## src/rtl/icb_dem_tap_responder.sv

```systemverilog
// Delay-tap responder: LOAD/step the tap, settle for SETTLE_CNT cycles, then flag taps outside the eye.
// Build option: define ICB_DEM_JITTER_EN to dither flag setting near the eye edges with a 16-bit LFSR.
module icb_dem_tap_responder #(
   parameter int TAP_CNT_WIDTH = 8,
   parameter int EYE_LO        = 64,
   parameter int EYE_HI        = 160,
   parameter int SETTLE_CNT    = 4
) (
   input  logic                     SCLK,
   input  logic                     RESET,
   input  logic                     ICB_CLK_ALGN_LOAD,
   input  logic [TAP_CNT_WIDTH-1:0] ICB_CLK_ALGN_TAPDLY,
   input  logic                     ICB_CLK_ALGN_MOV,
   input  logic                     ICB_CLK_ALGN_DIR,
   input  logic                     ICB_CLK_ALGN_CLR_FLGS,
   output logic                     IOD_EARLY,
   output logic                     IOD_LATE,
   output logic                     IOD_OOR,
   output logic [TAP_CNT_WIDTH-1:0] TAP_VALUE,
   output logic                     BUSY
);

   typedef enum logic [1:0] {
      ST_IDLE   = 2'd0,
      ST_SETTLE = 2'd1,
      ST_EVAL   = 2'd2
   } state_t;

   localparam logic [TAP_CNT_WIDTH-1:0] TAP_MAX  = '1;
   localparam logic [TAP_CNT_WIDTH-1:0] TAP_ONE  = TAP_CNT_WIDTH'(1);
   localparam logic [3:0]               CNT_INIT = 4'(SETTLE_CNT - 1);

   state_t                     r_state, w_state_nxt;
   logic [TAP_CNT_WIDTH-1:0]   r_tap, w_tap_nxt;
   logic [3:0]                 r_cnt, w_cnt_nxt;
   logic                       r_early, r_late, r_oor;
   logic                       w_set_early, w_set_late, w_set_oor;
   logic                       w_below, w_above, w_gate_lo, w_gate_hi;
   logic signed [31:0]         w_tap_i;

   assign w_tap_i = signed'(32'(r_tap));
   assign w_below = w_tap_i < EYE_LO;
   assign w_above = w_tap_i > EYE_HI;

`ifdef ICB_DEM_JITTER_EN
   logic [15:0] r_lfsr;

   always_ff @(posedge SCLK) begin
      if (RESET) r_lfsr <= 16'hACE1;
      else       r_lfsr <= {r_lfsr[14:0], r_lfsr[15] ^ r_lfsr[13] ^ r_lfsr[12] ^ r_lfsr[10]};
   end

   // Within three taps outside the eye the flag only lands when the LFSR allows it.
   assign w_gate_lo = (w_tap_i < EYE_LO - 3) | r_lfsr[0];
   assign w_gate_hi = (w_tap_i > EYE_HI + 3) | r_lfsr[0];
`else
   assign w_gate_lo = 1'b1;
   assign w_gate_hi = 1'b1;
`endif

   always_comb begin
      // NOTE: every signal driven here gets a default first, so no path can infer a latch.
      w_state_nxt = r_state;
      w_tap_nxt   = r_tap;
      w_cnt_nxt   = r_cnt;
      w_set_early = 1'b0;
      w_set_late  = 1'b0;
      w_set_oor   = 1'b0;
      case (r_state)
         ST_IDLE: begin
            if (ICB_CLK_ALGN_MOV) begin
               w_state_nxt = ST_SETTLE;
               w_cnt_nxt   = CNT_INIT;
               if (ICB_CLK_ALGN_DIR) begin
                  if (r_tap == TAP_MAX) w_set_oor = 1'b1;
                  else                  w_tap_nxt = r_tap + TAP_ONE;
               end else begin
                  if (r_tap == '0)      w_set_oor = 1'b1;
                  else                  w_tap_nxt = r_tap - TAP_ONE;
               end
            end
         end
         ST_SETTLE: begin
            if (r_cnt == '0) w_state_nxt = ST_EVAL;
            else             w_cnt_nxt   = r_cnt - 4'd1;
         end
         ST_EVAL: begin
            w_state_nxt = ST_IDLE;
            w_set_early = w_below & w_gate_lo;
            w_set_late  = w_above & w_gate_hi;
         end
         default: w_state_nxt = ST_IDLE;
      endcase
      // LOAD is honoured in every state, drops a coincident MOV and restarts settling.
      if (ICB_CLK_ALGN_LOAD) begin
         w_state_nxt = ST_SETTLE;
         w_tap_nxt   = ICB_CLK_ALGN_TAPDLY;
         w_cnt_nxt   = CNT_INIT;
         w_set_oor   = 1'b0;
      end
   end

   always_ff @(posedge SCLK) begin
      // NOTE: non-blocking assignments so every register samples pre-edge values.
      if (RESET) begin
         r_state <= ST_IDLE;
         r_tap   <= '0;
         r_cnt   <= '0;
         r_early <= 1'b0;
         r_late  <= 1'b0;
         r_oor   <= 1'b0;
      end else begin
         r_state <= w_state_nxt;
         r_tap   <= w_tap_nxt;
         r_cnt   <= w_cnt_nxt;
         r_early <= w_set_early | (r_early & ~ICB_CLK_ALGN_CLR_FLGS);
         r_late  <= w_set_late  | (r_late  & ~ICB_CLK_ALGN_CLR_FLGS);
         r_oor   <= w_set_oor   | (r_oor   & ~ICB_CLK_ALGN_CLR_FLGS);
      end
   end

   assign TAP_VALUE = r_tap;
   assign BUSY      = (r_state == ST_SETTLE);
   assign IOD_EARLY = r_early;
   assign IOD_LATE  = r_late;
   assign IOD_OOR   = r_oor;

endmodule

```

## config.mk

```make
export PLATFORM = asap7
export DESIGN_NAME = icb_dem_tap_responder
export DESIGN_NICKNAME = d
export VERILOG_FILES = /design/src/rtl/icb_dem_tap_responder.sv
export SDC_FILE = /design/constraint.sdc
export NUM_CORES = 1
export LEC_CHECK = 0
export BUFFER_PORTS_ARGS = -buffer_cell BUFx2_ASAP7_75t_R
export CAP_MARGIN = 20
export CORE_ASPECT_RATIO = 2
export CORE_MARGIN = 3
export CORE_UTILIZATION = 45
export CORNER = TC
export CTS_CLUSTER_SIZE = 16
export DETAILED_ROUTE_END_ITERATION = 16
export PLACE_DENSITY = 0.68
export SYNTH_ARGS = -nofsm -noshare
export SYNTH_HDL_FRONTEND = slang
export SYNTH_SLANG_ARGS = --single-unit
```

## constraint.sdc

```tcl
# times in ps, capacitances in fF
create_clock -name SCLK -period 700 [get_ports SCLK]
set_input_delay 70 -clock SCLK [delete_from_list [all_inputs] [get_ports SCLK]]
set_output_delay 70 -clock SCLK [all_outputs]
set_load 10 [all_outputs]
```

==> results.md, run 1 <==
### Run status
• **run status** completed

### Setup path
• **data required time at the worst endpoint** 733 ps
• **capture instance of the worst register-to-register path** TAP_VALUE[2]
• **peak fanout along the critical path** 9
• **kind of critical path** reg2reg
• **launching element of the worst setup path** TAP_VALUE[3]
• **Data arrival, critical path** 360 ps
• **endpoint kind of the worst setup timing path** flip-flop
• **Critical Path Source Type** flip-flop
• **cells on worst reg2reg path** 5
• **FF-to-FF setup slack** 373 ps
• **reg2reg start** TAP_VALUE[3]

### Synth
• **count of synthesis-stage warnings from yosys** 1
• **post-synthesis register bit count** 17
• **share of synthesized flip-flops with an asynchronous set or reset** 0
• **Post-Synthesis Mean Instance Area** 0.1206 um2
• **post-synthesis net count** 168
• **number of distinct library cells after synthesis** 29
• **predominant post-synthesis flop cell** DFFHQNx1_ASAP7_75t_R
• **sequential cell area fraction in the yosys report** 0.2686
• **netlist area before placement** 18.46 um2
• **Post-Syn Instances** 153

### Timing
• **Highest Clock Rate** 3058 MHz
• **RSZ-0062 raised after global routing** false
• **Clock Skews** 3.272 ps
• **number of endpoints failing setup at the final stage** 0
• **transition time at the pin with the least slew margin** 108.6 ps
• **number of endpoints with negative hold slack in the final report** 0
• **Relative slew margins** 0.6605
• **Final Slew Violations** 0
• **setup total negative slack** 0 ps
• **share of the clock period used by the worst path** 0.4672
• **setup slack after layout** 373.0 ps
• **clock period minus final worst setup slack** 327.0 ps

### Floorplan
• **Die ar.** 158.5 um2
• **number of I/O pins** 26
• **die width** 10.53 um
• **site row count** 32
• **starting density of the core** 0.4767
• **Floorplan Core Area** 38.72 um2
• **height of the die** 15.06 um

### Cells and area
• **fraction of final layout cells with drive strength greater than 1** 0.4094
• **filler cell count** 237
• **area added between synthesis and finish** 16.04%
• **antenna diode count** 0
• **number of nets in the layout** 187

### Drt
• **DRT Pass-1 Iters** 4
• **initial detailed-routing violation count** 34
• **detailed-route wire length per cell** 1.826 um
• **antenna viol nets, final** 0
• **total via count in the routed design** 1392
• **final routed DRC violation total** 0
• **vias per std cell** 5.923
• **post-detailed-routing wire length** 429 um

### Clock network
• **Clock Latency Late Sink** 44 ps
• **clk sinks** 17
• **number of gates given a new drive strength after cts** 0
• **number of buffers added by the clock tree synthesis step** 3
• **CTS max path bufs** 2
• **cts hold-fix bufs** 0
• **post-CTS repair timing setup buffer count** 0
• **register clock-pin slew on the reported worst setup and hold paths** 29 ps
• **number of H-tree levels** 1
• **CTS tree** built
• **root buffer selected by CTS** BUFx2_ASAP7_75t_R

### Placed design
• **routability congestion estimate** 0.5404
• **number of port buffers** 25
• **pre-CTS worst setup slack** 368.3 ps
• **HPWL after detailed placement** 363.5 um

### Worst hold path
• **worst hold start** ICB_CLK_ALGN_CLR_FLGS
• **end point of the most critical hold path** IOD_OOR
• **Min-Delay Path Depth** 3
• **Hold WC Path Type** in2reg

### Global route
• **first-pass GRT wire length** 654 um
• **vias in the first global route** 1353
• **maximum number of pins on one net before global-route repair** 18
• **global router's overall resource usage** 0.03210
• **overflow left after global routing** 0

### Job
• **Max Cap Violations** 0

### Power
• **leakage power** 15.71 nW
• **power density cells** 4086 nW/um2
• **worst vdd rail ir drop** 1.359 mV

==> where the power goes <==
part | total (W) | switching [W] | internal (W) | leakage, nW
combinational | 0.0000367 | 0.0000205 | 0.0000162 | 11.6
clock | 0.0000145 | 0.00000865 | 0.00000583 | 0.273
sequential | 0.0000364 | 0.00000482 | 0.0000315 | 3.82
total | 0.0000875 | 0.0000339 | 0.0000535 | 15.7
==> layout make-up <==
| class | instances | area [um2] | area share |
|---|---|---|---|
| tap | 64 | 1.866 | 0.08713 |
| timing repair buffer | 25 | 1.823 | 0.08509 |
| sequential | 17 | 4.957 | 0.2315 |
| multi-input combinational | 103 | 11.52 | 0.5378 |
| inverter | 22 | 0.9623 | 0.04493 |
| clock buffer | 4 | 0.2916 | 0.01361 |
==> metrics by stage <==
| stage | hold slack [ps] | instances | instance area, um2 | total power [W] | utilization |
|---|---|---|---|---|---|
| 2_1_floorplan | 55.57 | 153 | 18.46 | 0.00006977 | - |
| 3_3_place_gp | 59.23 | 231 | 21.13 | 0.00007388 | 0.5456 |
| 3_5_place_dp | 59.32 | 231 | 21.13 | 0.00007427 | 0.5456 |
| 4_1_cts | 49.89 | 235 | 21.42 | 0.00008782 | 0.5531 |
| 5_1_grt | 49.61 | 235 | 21.42 | 0.00009038 | 0.5531 |
| 6_report | 51.09 | 235 | 21.42 | 0.00008750 | 0.5531 |
==> critical path, stage by stage (launching register included) <==
cell	delay, ps
DFFHQNx1_ASAP7_75t_R	89
OR4x1_ASAP7_75t_R	55
OR5x1_ASAP7_75t_R	52
OA211x2_ASAP7_75t_R	55
OA211x2_ASAP7_75t_R	47
AOI211x1_ASAP7_75t_R	14
==> registers in the layout (all words and copies together) (netlist names) <==
signal	count
TAP_VALUE	8
r_cnt	4
r_state	2
IOD_EARLY	1
IOD_LATE	1
IOD_OOR	1
==> per-layer routing <==
metal / GRT usage / vias to the layer above / wire length (um) / share of wire
M4: 0.02052 / 20 / 52 / 0.12
M7: 0 / - / 0 / 0
M6: 0 / 0 / 0 / 0
M1: - / 561 / - / -
M2: 0.04851 / 731 / 124 / 0.29
M5: 0.01751 / 2 / 31 / 0.072
M3: 0.06963 / 78 / 220 / 0.51
==> cell usage after synthesis, drive strengths merged, types with 4 or more instances <==
library cell	n	area share
OAI21	4	0.025
AOI211	4	0.038
XNOR2	4	0.035
NOR2	8	0.038
AO21	9	0.043
AND3	7	0.033
OR5	4	0.025
BUF	11	0.055
AND4	4	0.022
DFFHQN	17	0.27
NAND2	6	0.028
OA21	14	0.077
OA211	4	0.025
INV	22	0.052
AND2	10	0.047
==> cells by family after synthesis <==
group,count (synthesis),share of synthesized area
simple gates,50,0.2583
compound gates,45,0.2938
buf+inv,33,0.1074
flops,17,0.2686
xor+xnor,7,0.06082
fa+ha+maj,1,0.01106
==> cells in the final DEF, fill, tap and decap left out, drive strengths merged, types with 6 or more instances in the layout <==
cell	count
AND2	10
BUF	29
INV	22
NOR2	8
DFFHQN	17
NAND2	6
OA21	14
AND3	7
AO21	9
==> worst max path at each step <==
stage,endpoint,slack [ps],cells past startpoint
6_report,TAP_VALUE[2],373,5
4_1_cts,TAP_VALUE[2],376,5
3_5_place_dp,TAP_VALUE[2],368,6
3_3_place_gp,TAP_VALUE[2],372,6
5_1_grt,TAP_VALUE[2],366,5
2_1_floorplan,TAP_VALUE[2],391,7
No activity file was read; power rests on OpenSTA's default activity.
==> run 2: changes to the inputs <==
--- a/config.mk
+++ b/config.mk
@@ -13,7 +13,7 @@
 export CORNER = TC
 export CTS_CLUSTER_SIZE = 16
 export DETAILED_ROUTE_END_ITERATION = 16
-export PLACE_DENSITY = 0.68
+export PLACE_DENSITY = 0.7
 export SYNTH_ARGS = -nofsm -noshare
 export SYNTH_HDL_FRONTEND = slang
 export SYNTH_SLANG_ARGS = --single-unit
==> constraint.sdc (replaced) <==
# times in ps, capacitances in fF
create_clock -name SCLK -period 300 [get_ports SCLK]
set_input_delay 30 -clock SCLK [delete_from_list [all_inputs] [get_ports SCLK]]
set_output_delay 30 -clock SCLK [all_outputs]
set_load 10 [all_outputs]
==> run 2 against run 1 <==
Critical endpoint unchanged; power up 140%; final cell count up 5.5%; combinational power rose to 2.7 times the previous value; wire length up 1.6%.
==> results.md, run 2 (same netlist as run 1, synthesis figures left out) <==
### Timing
• **number of endpoints failing setup at the final stage** 0, unchanged
• **number of endpoints with negative hold slack in the final report** 0, unchanged
• **Relative slew margins** 0.6979, +0.03744
• **transition time at the pin with the least slew margin** 96.66 ps, -11.98 ps
• **setup slack after layout** 13.38 ps, -359.6 ps
• **Highest Clock Rate** 3489 MHz, +14%
• **Final Slew Violations** 0, unchanged
• **RSZ-0062 raised after global routing** false
• **share of the clock period used by the worst path** 0.9554, +0.4882
• **Clock Skews** 3.985 ps, +0.7127 ps
• **Fin Hold WS** 12.18 ps, -38.92 ps
• **setup total negative slack** 0 ps, unchanged
• **clock period minus final worst setup slack** 286.6 ps, -40.40 ps

### Cells and area
• **area added between synthesis and finish** 22.28%
• **fraction of final layout cells with drive strength greater than 1** 0.4565, +0.04717
• **number of nets in the layout** 200, +7.0%
• **flip-flop count of the largest register, all copies and words added** 8, unchanged
• **highest-count cells in the layout ignoring fill and taps** 29 x BUFx2_ASAP7_75t_R, 21 x INVx1_ASAP7_75t_R, 17 x DFFHQNx1_ASAP7_75t_R
• **leading cell type in the layout, fill and taps excluded** BUFx2_ASAP7_75t_R
• **antenna diode count** 0, unchanged
• **final cell count without fillers** 248, +5.5%

### Clock network
• **cts hold-fix bufs** 0, unchanged
• **CTS tree** built
• **register clock-pin slew on the reported worst setup and hold paths** 30 ps, about the same
• **number of buffers added by the clock tree synthesis step** 3, unchanged
• **number of gates given a new drive strength after cts** 0, unchanged
• **CTS max path bufs** 2, unchanged
• **Clock Latency Late Sink** 44 ps, about the same
• **post-CTS repair timing setup buffer count** 0, unchanged
• **clk sinks** 17, unchanged
• **root buffer selected by CTS** BUFx2_ASAP7_75t_R
• **number of H-tree levels** 1, unchanged

### Setup path
• **cell at the slowest stage of the critical path** DFFHQNx1_ASAP7_75t_R
• **critical path's largest stage delay** 59 ps, -31 ps
• **Data arrival, critical path** 320 ps, -40 ps
• **launching element of the worst setup path** TAP_VALUE[0]
• **Top delay family on crit path** compound AO/OA/AOI/OAI gates
• **Critical Path Source Type** flip-flop
• **reg2reg start** TAP_VALUE[0]
• **number of buffers and inverters on the critical path** 0, unchanged
• **most prevalent standard cell on the critical path** OA211x2_ASAP7_75t_R
• **cells along the critical path** OR4x1, OR5x1, OA211x2, OA211x2, AOI211x1
• **peak fanout along the critical path** 9, unchanged
• **endpoint kind of the worst setup timing path** flip-flop
• **data required time at the worst endpoint** 333 ps, -400 ps
• **kind of critical path** reg2reg

### Run status
• **run status** completed

### Global route
• **maximum number of pins on one net before global-route repair** 17, -1
• **vias in the first global route** 1392, +2.9%
• **overflow left after global routing** 0, unchanged
• **first-pass GRT wire length** 694 um, +6.1%
• **global router's overall resource usage** 0.03377, +0.001673

### Floorplan
• **height of the die** 15.06 um, unchanged
• **number of I/O pins** 26, unchanged
• **Die ar.** 158.5 um2, unchanged
• **starting density of the core** 0.4767, unchanged
• **Floorplan Core Area** 38.72 um2, unchanged
• **site row count** 32, unchanged
• **die width** 10.53 um, unchanged

### Placed design
• **HPWL after detailed placement** 380.3 um, +4.6%
• **pre-CTS worst setup slack** 15.13 ps, -353.1 ps
• **number of port buffers** 25, unchanged
• **Inst Count DP** 244, +5.6%
• **routability congestion estimate** 0.5313, -1.7%

### Drt
• **final routed DRC violation total** 0, unchanged
• **DRT Pass-1 Iters** 3, -1
• **detailed-route wire length per cell** 1.758 um, -3.7%
• **antenna viol nets, final** 0, unchanged
• **vias per std cell** 5.790, -2.2%
• **total via count in the routed design** 1436, +3.2%
• **initial detailed-routing violation count** 49, +44%
• **post-detailed-routing wire length** 436 um, +1.6%

### Worst hold path
• **Hold WC Path Type** in2reg
• **worst hold start** ICB_CLK_ALGN_CLR_FLGS

### Job
• **Max Cap Violations** 0, unchanged

### Power
• **power density cells** 9353 nW/um2, +130%
• **worst vdd rail ir drop** 3.120 mV, +130%
• **leakage power** 17.44 nW, +11%

[run 2: cell types whose count changed in the layout (fill, tap and decap cells not counted), sizes merged]
cell and change:
BUF +13
[run 2: layout make-up]
| class | count | area (um2) |
|---|---|---|
| flip-flops and latches | 17 | 4.957 |
| multi-input cells | 103 | 11.52 |
| fillers | 233 | 16.15 |
| well taps | 64 | 1.866 |
| repair buffers | 38 | 2.960 |
| clock buffers | 4 | 0.2916 |
| inverters | 22 | 0.9769 |
[run 2: tightest hold or removal path: cells and delay by family]
family	cells	cell delay [ps]
AOI/OAI and AO/OA	1	8
buffers and inverters	1	17
and+or+nand+nor	1	18
[run 2: where the power goes]
group / internal (W) / leakage [nW] / switching, W
logic: 0.0000433 / 13.3 / 0.0000546
registers: 0.0000735 / 3.82 / 0.00000539
clock network: 0.0000136 / 0.273 / 0.0000206
[run 2: through the flow]
| step | total power (W) | util | area, um2 |
|---|---|---|---|
| floorplan | 0.0001629 | - | 18.47 |
| global placement | 0.0001792 | 0.5753 | 22.28 |
| detailed placement | 0.0001798 | 0.5753 | 22.28 |
| CTS | 0.0002116 | 0.5828 | 22.57 |
| global route | 0.0002175 | 0.5828 | 22.57 |
| finish | 0.0002111 | 0.5828 | 22.57 |
[run 2: worst paths after layout]
kind                                     end  slack [ps]  depth (start not counted)
worst max-delay path            TAP_VALUE[2]          13                          5
worst min-delay path                 IOD_OOR          12                          3
worst max register to register  TAP_VALUE[2]          13                          5
worst min register to register    r_state[1]          60                          1
[run 2: layer usage]
layer	wire, um	global-route usage
M2	126	0.05110
M4	50	0.02230
M5	20	0.01301
M6	0	0
M7	0	0
M3	239	0.07672
==> run 3: changes to the inputs <==
--- a/config.mk
+++ b/config.mk
@@ -7,13 +7,15 @@
 export LEC_CHECK = 0
 export BUFFER_PORTS_ARGS = -buffer_cell BUFx2_ASAP7_75t_R
 export CAP_MARGIN = 20
+export CELL_PAD_IN_SITES_DETAIL_PLACEMENT = 1
+export CELL_PAD_IN_SITES_GLOBAL_PLACEMENT = 1
 export CORE_ASPECT_RATIO = 2
 export CORE_MARGIN = 3
-export CORE_UTILIZATION = 45
+export CORE_UTILIZATION = 39
 export CORNER = TC
 export CTS_CLUSTER_SIZE = 16
 export DETAILED_ROUTE_END_ITERATION = 16
-export PLACE_DENSITY = 0.7
+export PLACE_DENSITY_LB_ADDON = 0.1
 export SYNTH_ARGS = -nofsm -noshare
 export SYNTH_HDL_FRONTEND = slang
 export SYNTH_SLANG_ARGS = --single-unit
==> run 3 against run 2 <==
Critical endpoint unchanged; final area up 2.4%; non-clock buffer count rose by 2; final cell count is 3.2% higher; via count increased by 1.3%; utilization is 7.4 points lower; clock power up 36%; hold slack got worse by 3.9 ps; sequential power hardly changed.
==> results.md, run 3 (same netlist as run 1, synthesis figures left out) <==
### Floorplan
• **site row count** 35, +9.4%
• **Floorplan Core Area** 45.42 um2, +17%
• **starting density of the core** 0.4064, -0.07024
• **number of I/O pins** 26, unchanged
• **Die ar.** 170.9 um2, +7.8%
• **die width** 10.86 um, +3.2%
• **height of the die** 15.73 um, +4.5%

### Clock network
• **root buffer selected by CTS** BUFx2_ASAP7_75t_R
• **CTS tree** built
• **clk sinks** 17, unchanged
• **Clock Latency Late Sink** 46 ps, about the same
• **register clock-pin slew on the reported worst setup and hold paths** 33 ps, +3 ps
• **number of gates given a new drive strength after cts** 0, unchanged
• **CTS max path bufs** 2, unchanged
• **number of buffers added by the clock tree synthesis step** 3, unchanged
• **number of H-tree levels** 1, unchanged

### Setup path
• **capture instance of the worst register-to-register path** TAP_VALUE[2]
• **reg2reg start** TAP_VALUE[1]
• **cells on worst reg2reg path** 5, unchanged
• **Critical Path Source Type** flip-flop
• **peak fanout along the critical path** 9, unchanged
• **FF-to-FF setup slack** 11 ps, -3 ps
• **endpoint kind of the worst setup timing path** flip-flop
• **Data arrival, critical path** 320 ps, about the same
• **kind of critical path** reg2reg
• **data required time at the worst endpoint** 331 ps, -2 ps

### Global route
• **global router's overall resource usage** 0.03472, +0.0009545
• **first-pass GRT wire length** 758 um, +9.2%
• **overflow left after global routing** 0, unchanged
• **vias in the first global route** 1494, +7.3%
• **maximum number of pins on one net before global-route repair** 17, unchanged

### Cells and area
• **antenna diode count** 0, unchanged
• **fraction of final layout cells with drive strength greater than 1** 0.4624, +0.005844
• **flip-flop count of the largest register, all copies and words added** 8, unchanged
• **highest-count cells in the layout ignoring fill and taps** 28 x BUFx2_ASAP7_75t_R, 21 x INVx1_ASAP7_75t_R, 17 x DFFHQNx1_ASAP7_75t_R
• **area added between synthesis and finish** 25.20%
• **leading cell type in the layout, fill and taps excluded** BUFx2_ASAP7_75t_R
• **number of nets in the layout** 202, +1.0%

### Placed design
• **pre-CTS worst setup slack** 11.64 ps, -3.481 ps
• **routability congestion estimate** 0.5160, -2.9%
• **number of port buffers** 25, unchanged
• **HPWL after detailed placement** 433.4 um, +14%

### Timing
• **number of endpoints with negative hold slack in the final report** 0, unchanged
• **setup slack after layout** 10.70 ps, -2.672 ps
• **Clock Skews** 4.185 ps, +0.2003 ps
• **transition time at the pin with the least slew margin** 101.2 ps, +4.517 ps
• **setup total negative slack** 0 ps, unchanged
• **share of the clock period used by the worst path** 0.9643, +0.008906
• **Relative slew margins** 0.6838, -0.01412
• **Final Slew Violations** 0, unchanged
• **RSZ-0062 raised after global routing** false
• **Highest Clock Rate** 3457 MHz, -0.92%
• **clock period minus final worst setup slack** 289.3 ps, +2.672 ps
• **number of endpoints failing setup at the final stage** 0, unchanged

### Drt
• **vias per std cell** 5.680, -1.9%
• **post-detailed-routing wire length** 505 um, +16%
• **final routed DRC violation total** 0, unchanged
• **antenna viol nets, final** 0, unchanged
• **sum of routed wire segments on M2** 150 um, +19%
• **detailed-route wire length per cell** 1.973 um, +12%
• **wire length on M3** 286 um, +20%
• **initial detailed-routing violation count** 17, -65%
• **routed wl M4** 45 um, -10%
• **DRT Pass-1 Iters** 4, +1
• **total via count in the routed design** 1454, +1.3%

### Worst hold path
• **worst hold start** RESET
• **Min-Delay Path Depth** 2, -1
• **end point of the most critical hold path** r_cnt[0]
• **Hold WC Path Type** in2reg

### Power
• **leakage power** 18.00 nW, +3.2%
• **worst vdd rail ir drop** 3.057 mV, -2.0%
• **power density cells** 9780 nW/um2, +4.6%

### Job
• **Max Cap Violations** 0, unchanged

### Run status
• **run status** completed

-- run 3: worst max-delay path by stage --
| stage | endpoint | startpoint | cells past startpoint | slack (ps) |
|---|---|---|---|---|
| after global placement | TAP_VALUE[2] | TAP_VALUE[1] | 5 | 19 |
| after CTS | TAP_VALUE[2] | TAP_VALUE[1] | 5 | 5 |
| after global routing | TAP_VALUE[2] | TAP_VALUE[1] | 5 | 0.9 |
| after detailed placement | TAP_VALUE[2] | TAP_VALUE[1] | 5 | 12 |
| final | TAP_VALUE[2] | TAP_VALUE[1] | 5 | 11 |
| after floorplan | TAP_VALUE[2] | TAP_VALUE[0] | 6 | 2 |
-- run 3: critical path, cell delays in order, from the launching register on --
cell	delay [ps]
DFFHQNx1_ASAP7_75t_R	59
OR4x1_ASAP7_75t_R	48
OR5x1_ASAP7_75t_R	52
OA211x2_ASAP7_75t_R	52
OA211x2_ASAP7_75t_R	47
AOI211x1_ASAP7_75t_R	15
-- run 3: per-layer routing --
layer,vias to the layer above,track usage
M1,591,-
M2,780,0.05128
M3,61,0.08246
M4,20,0.01805
M5,2,0.01555
M6,0,0
M7,-,0
-- run 3: layout make-up --
class / instances / area (um2)
Fill cell: 363 / 22.31
Sequential cell: 17 / 4.957
Clock buffer: 4 / 0.4228
Multi-Input combinational cell: 103 / 11.52
Tap cell: 70 / 2.041
Timing Repair Buffer: 40 / 3.193
Inverter: 22 / 0.9769
-- run 3: what timing repair did --
item / CTS / global route
setup buffers: 0 / 2
endpoints found under the setup margin: 0 / 1
hold buffers: 0 / 0
endpoints found under the hold margin: 0 / 0
-- run 3: power by group --
part / internal [W] / total [W] / switching (W)
combinational: 0.0000445 / 0.000100 / 0.0000559
clock: 0.0000243 / 0.0000464 / 0.0000222
sequential: 0.0000735 / 0.0000792 / 0.00000563
-- run 3: through the flow --
step	power [W]	area [um2]	util	hold slack (ps)	std cells
2_1_floorplan	0.0001629	18.47	-	41.50	153
5_1_grt	0.0002329	23.11	0.5088	8.114	256
6_report	0.0002260	23.11	0.5088	8.229	256
3_3_place_gp	0.0001802	22.51	0.4957	58.45	250
3_5_place_dp	0.0001816	22.51	0.4957	58.96	250
4_1_cts	0.0002257	22.93	0.5050	8.256	254
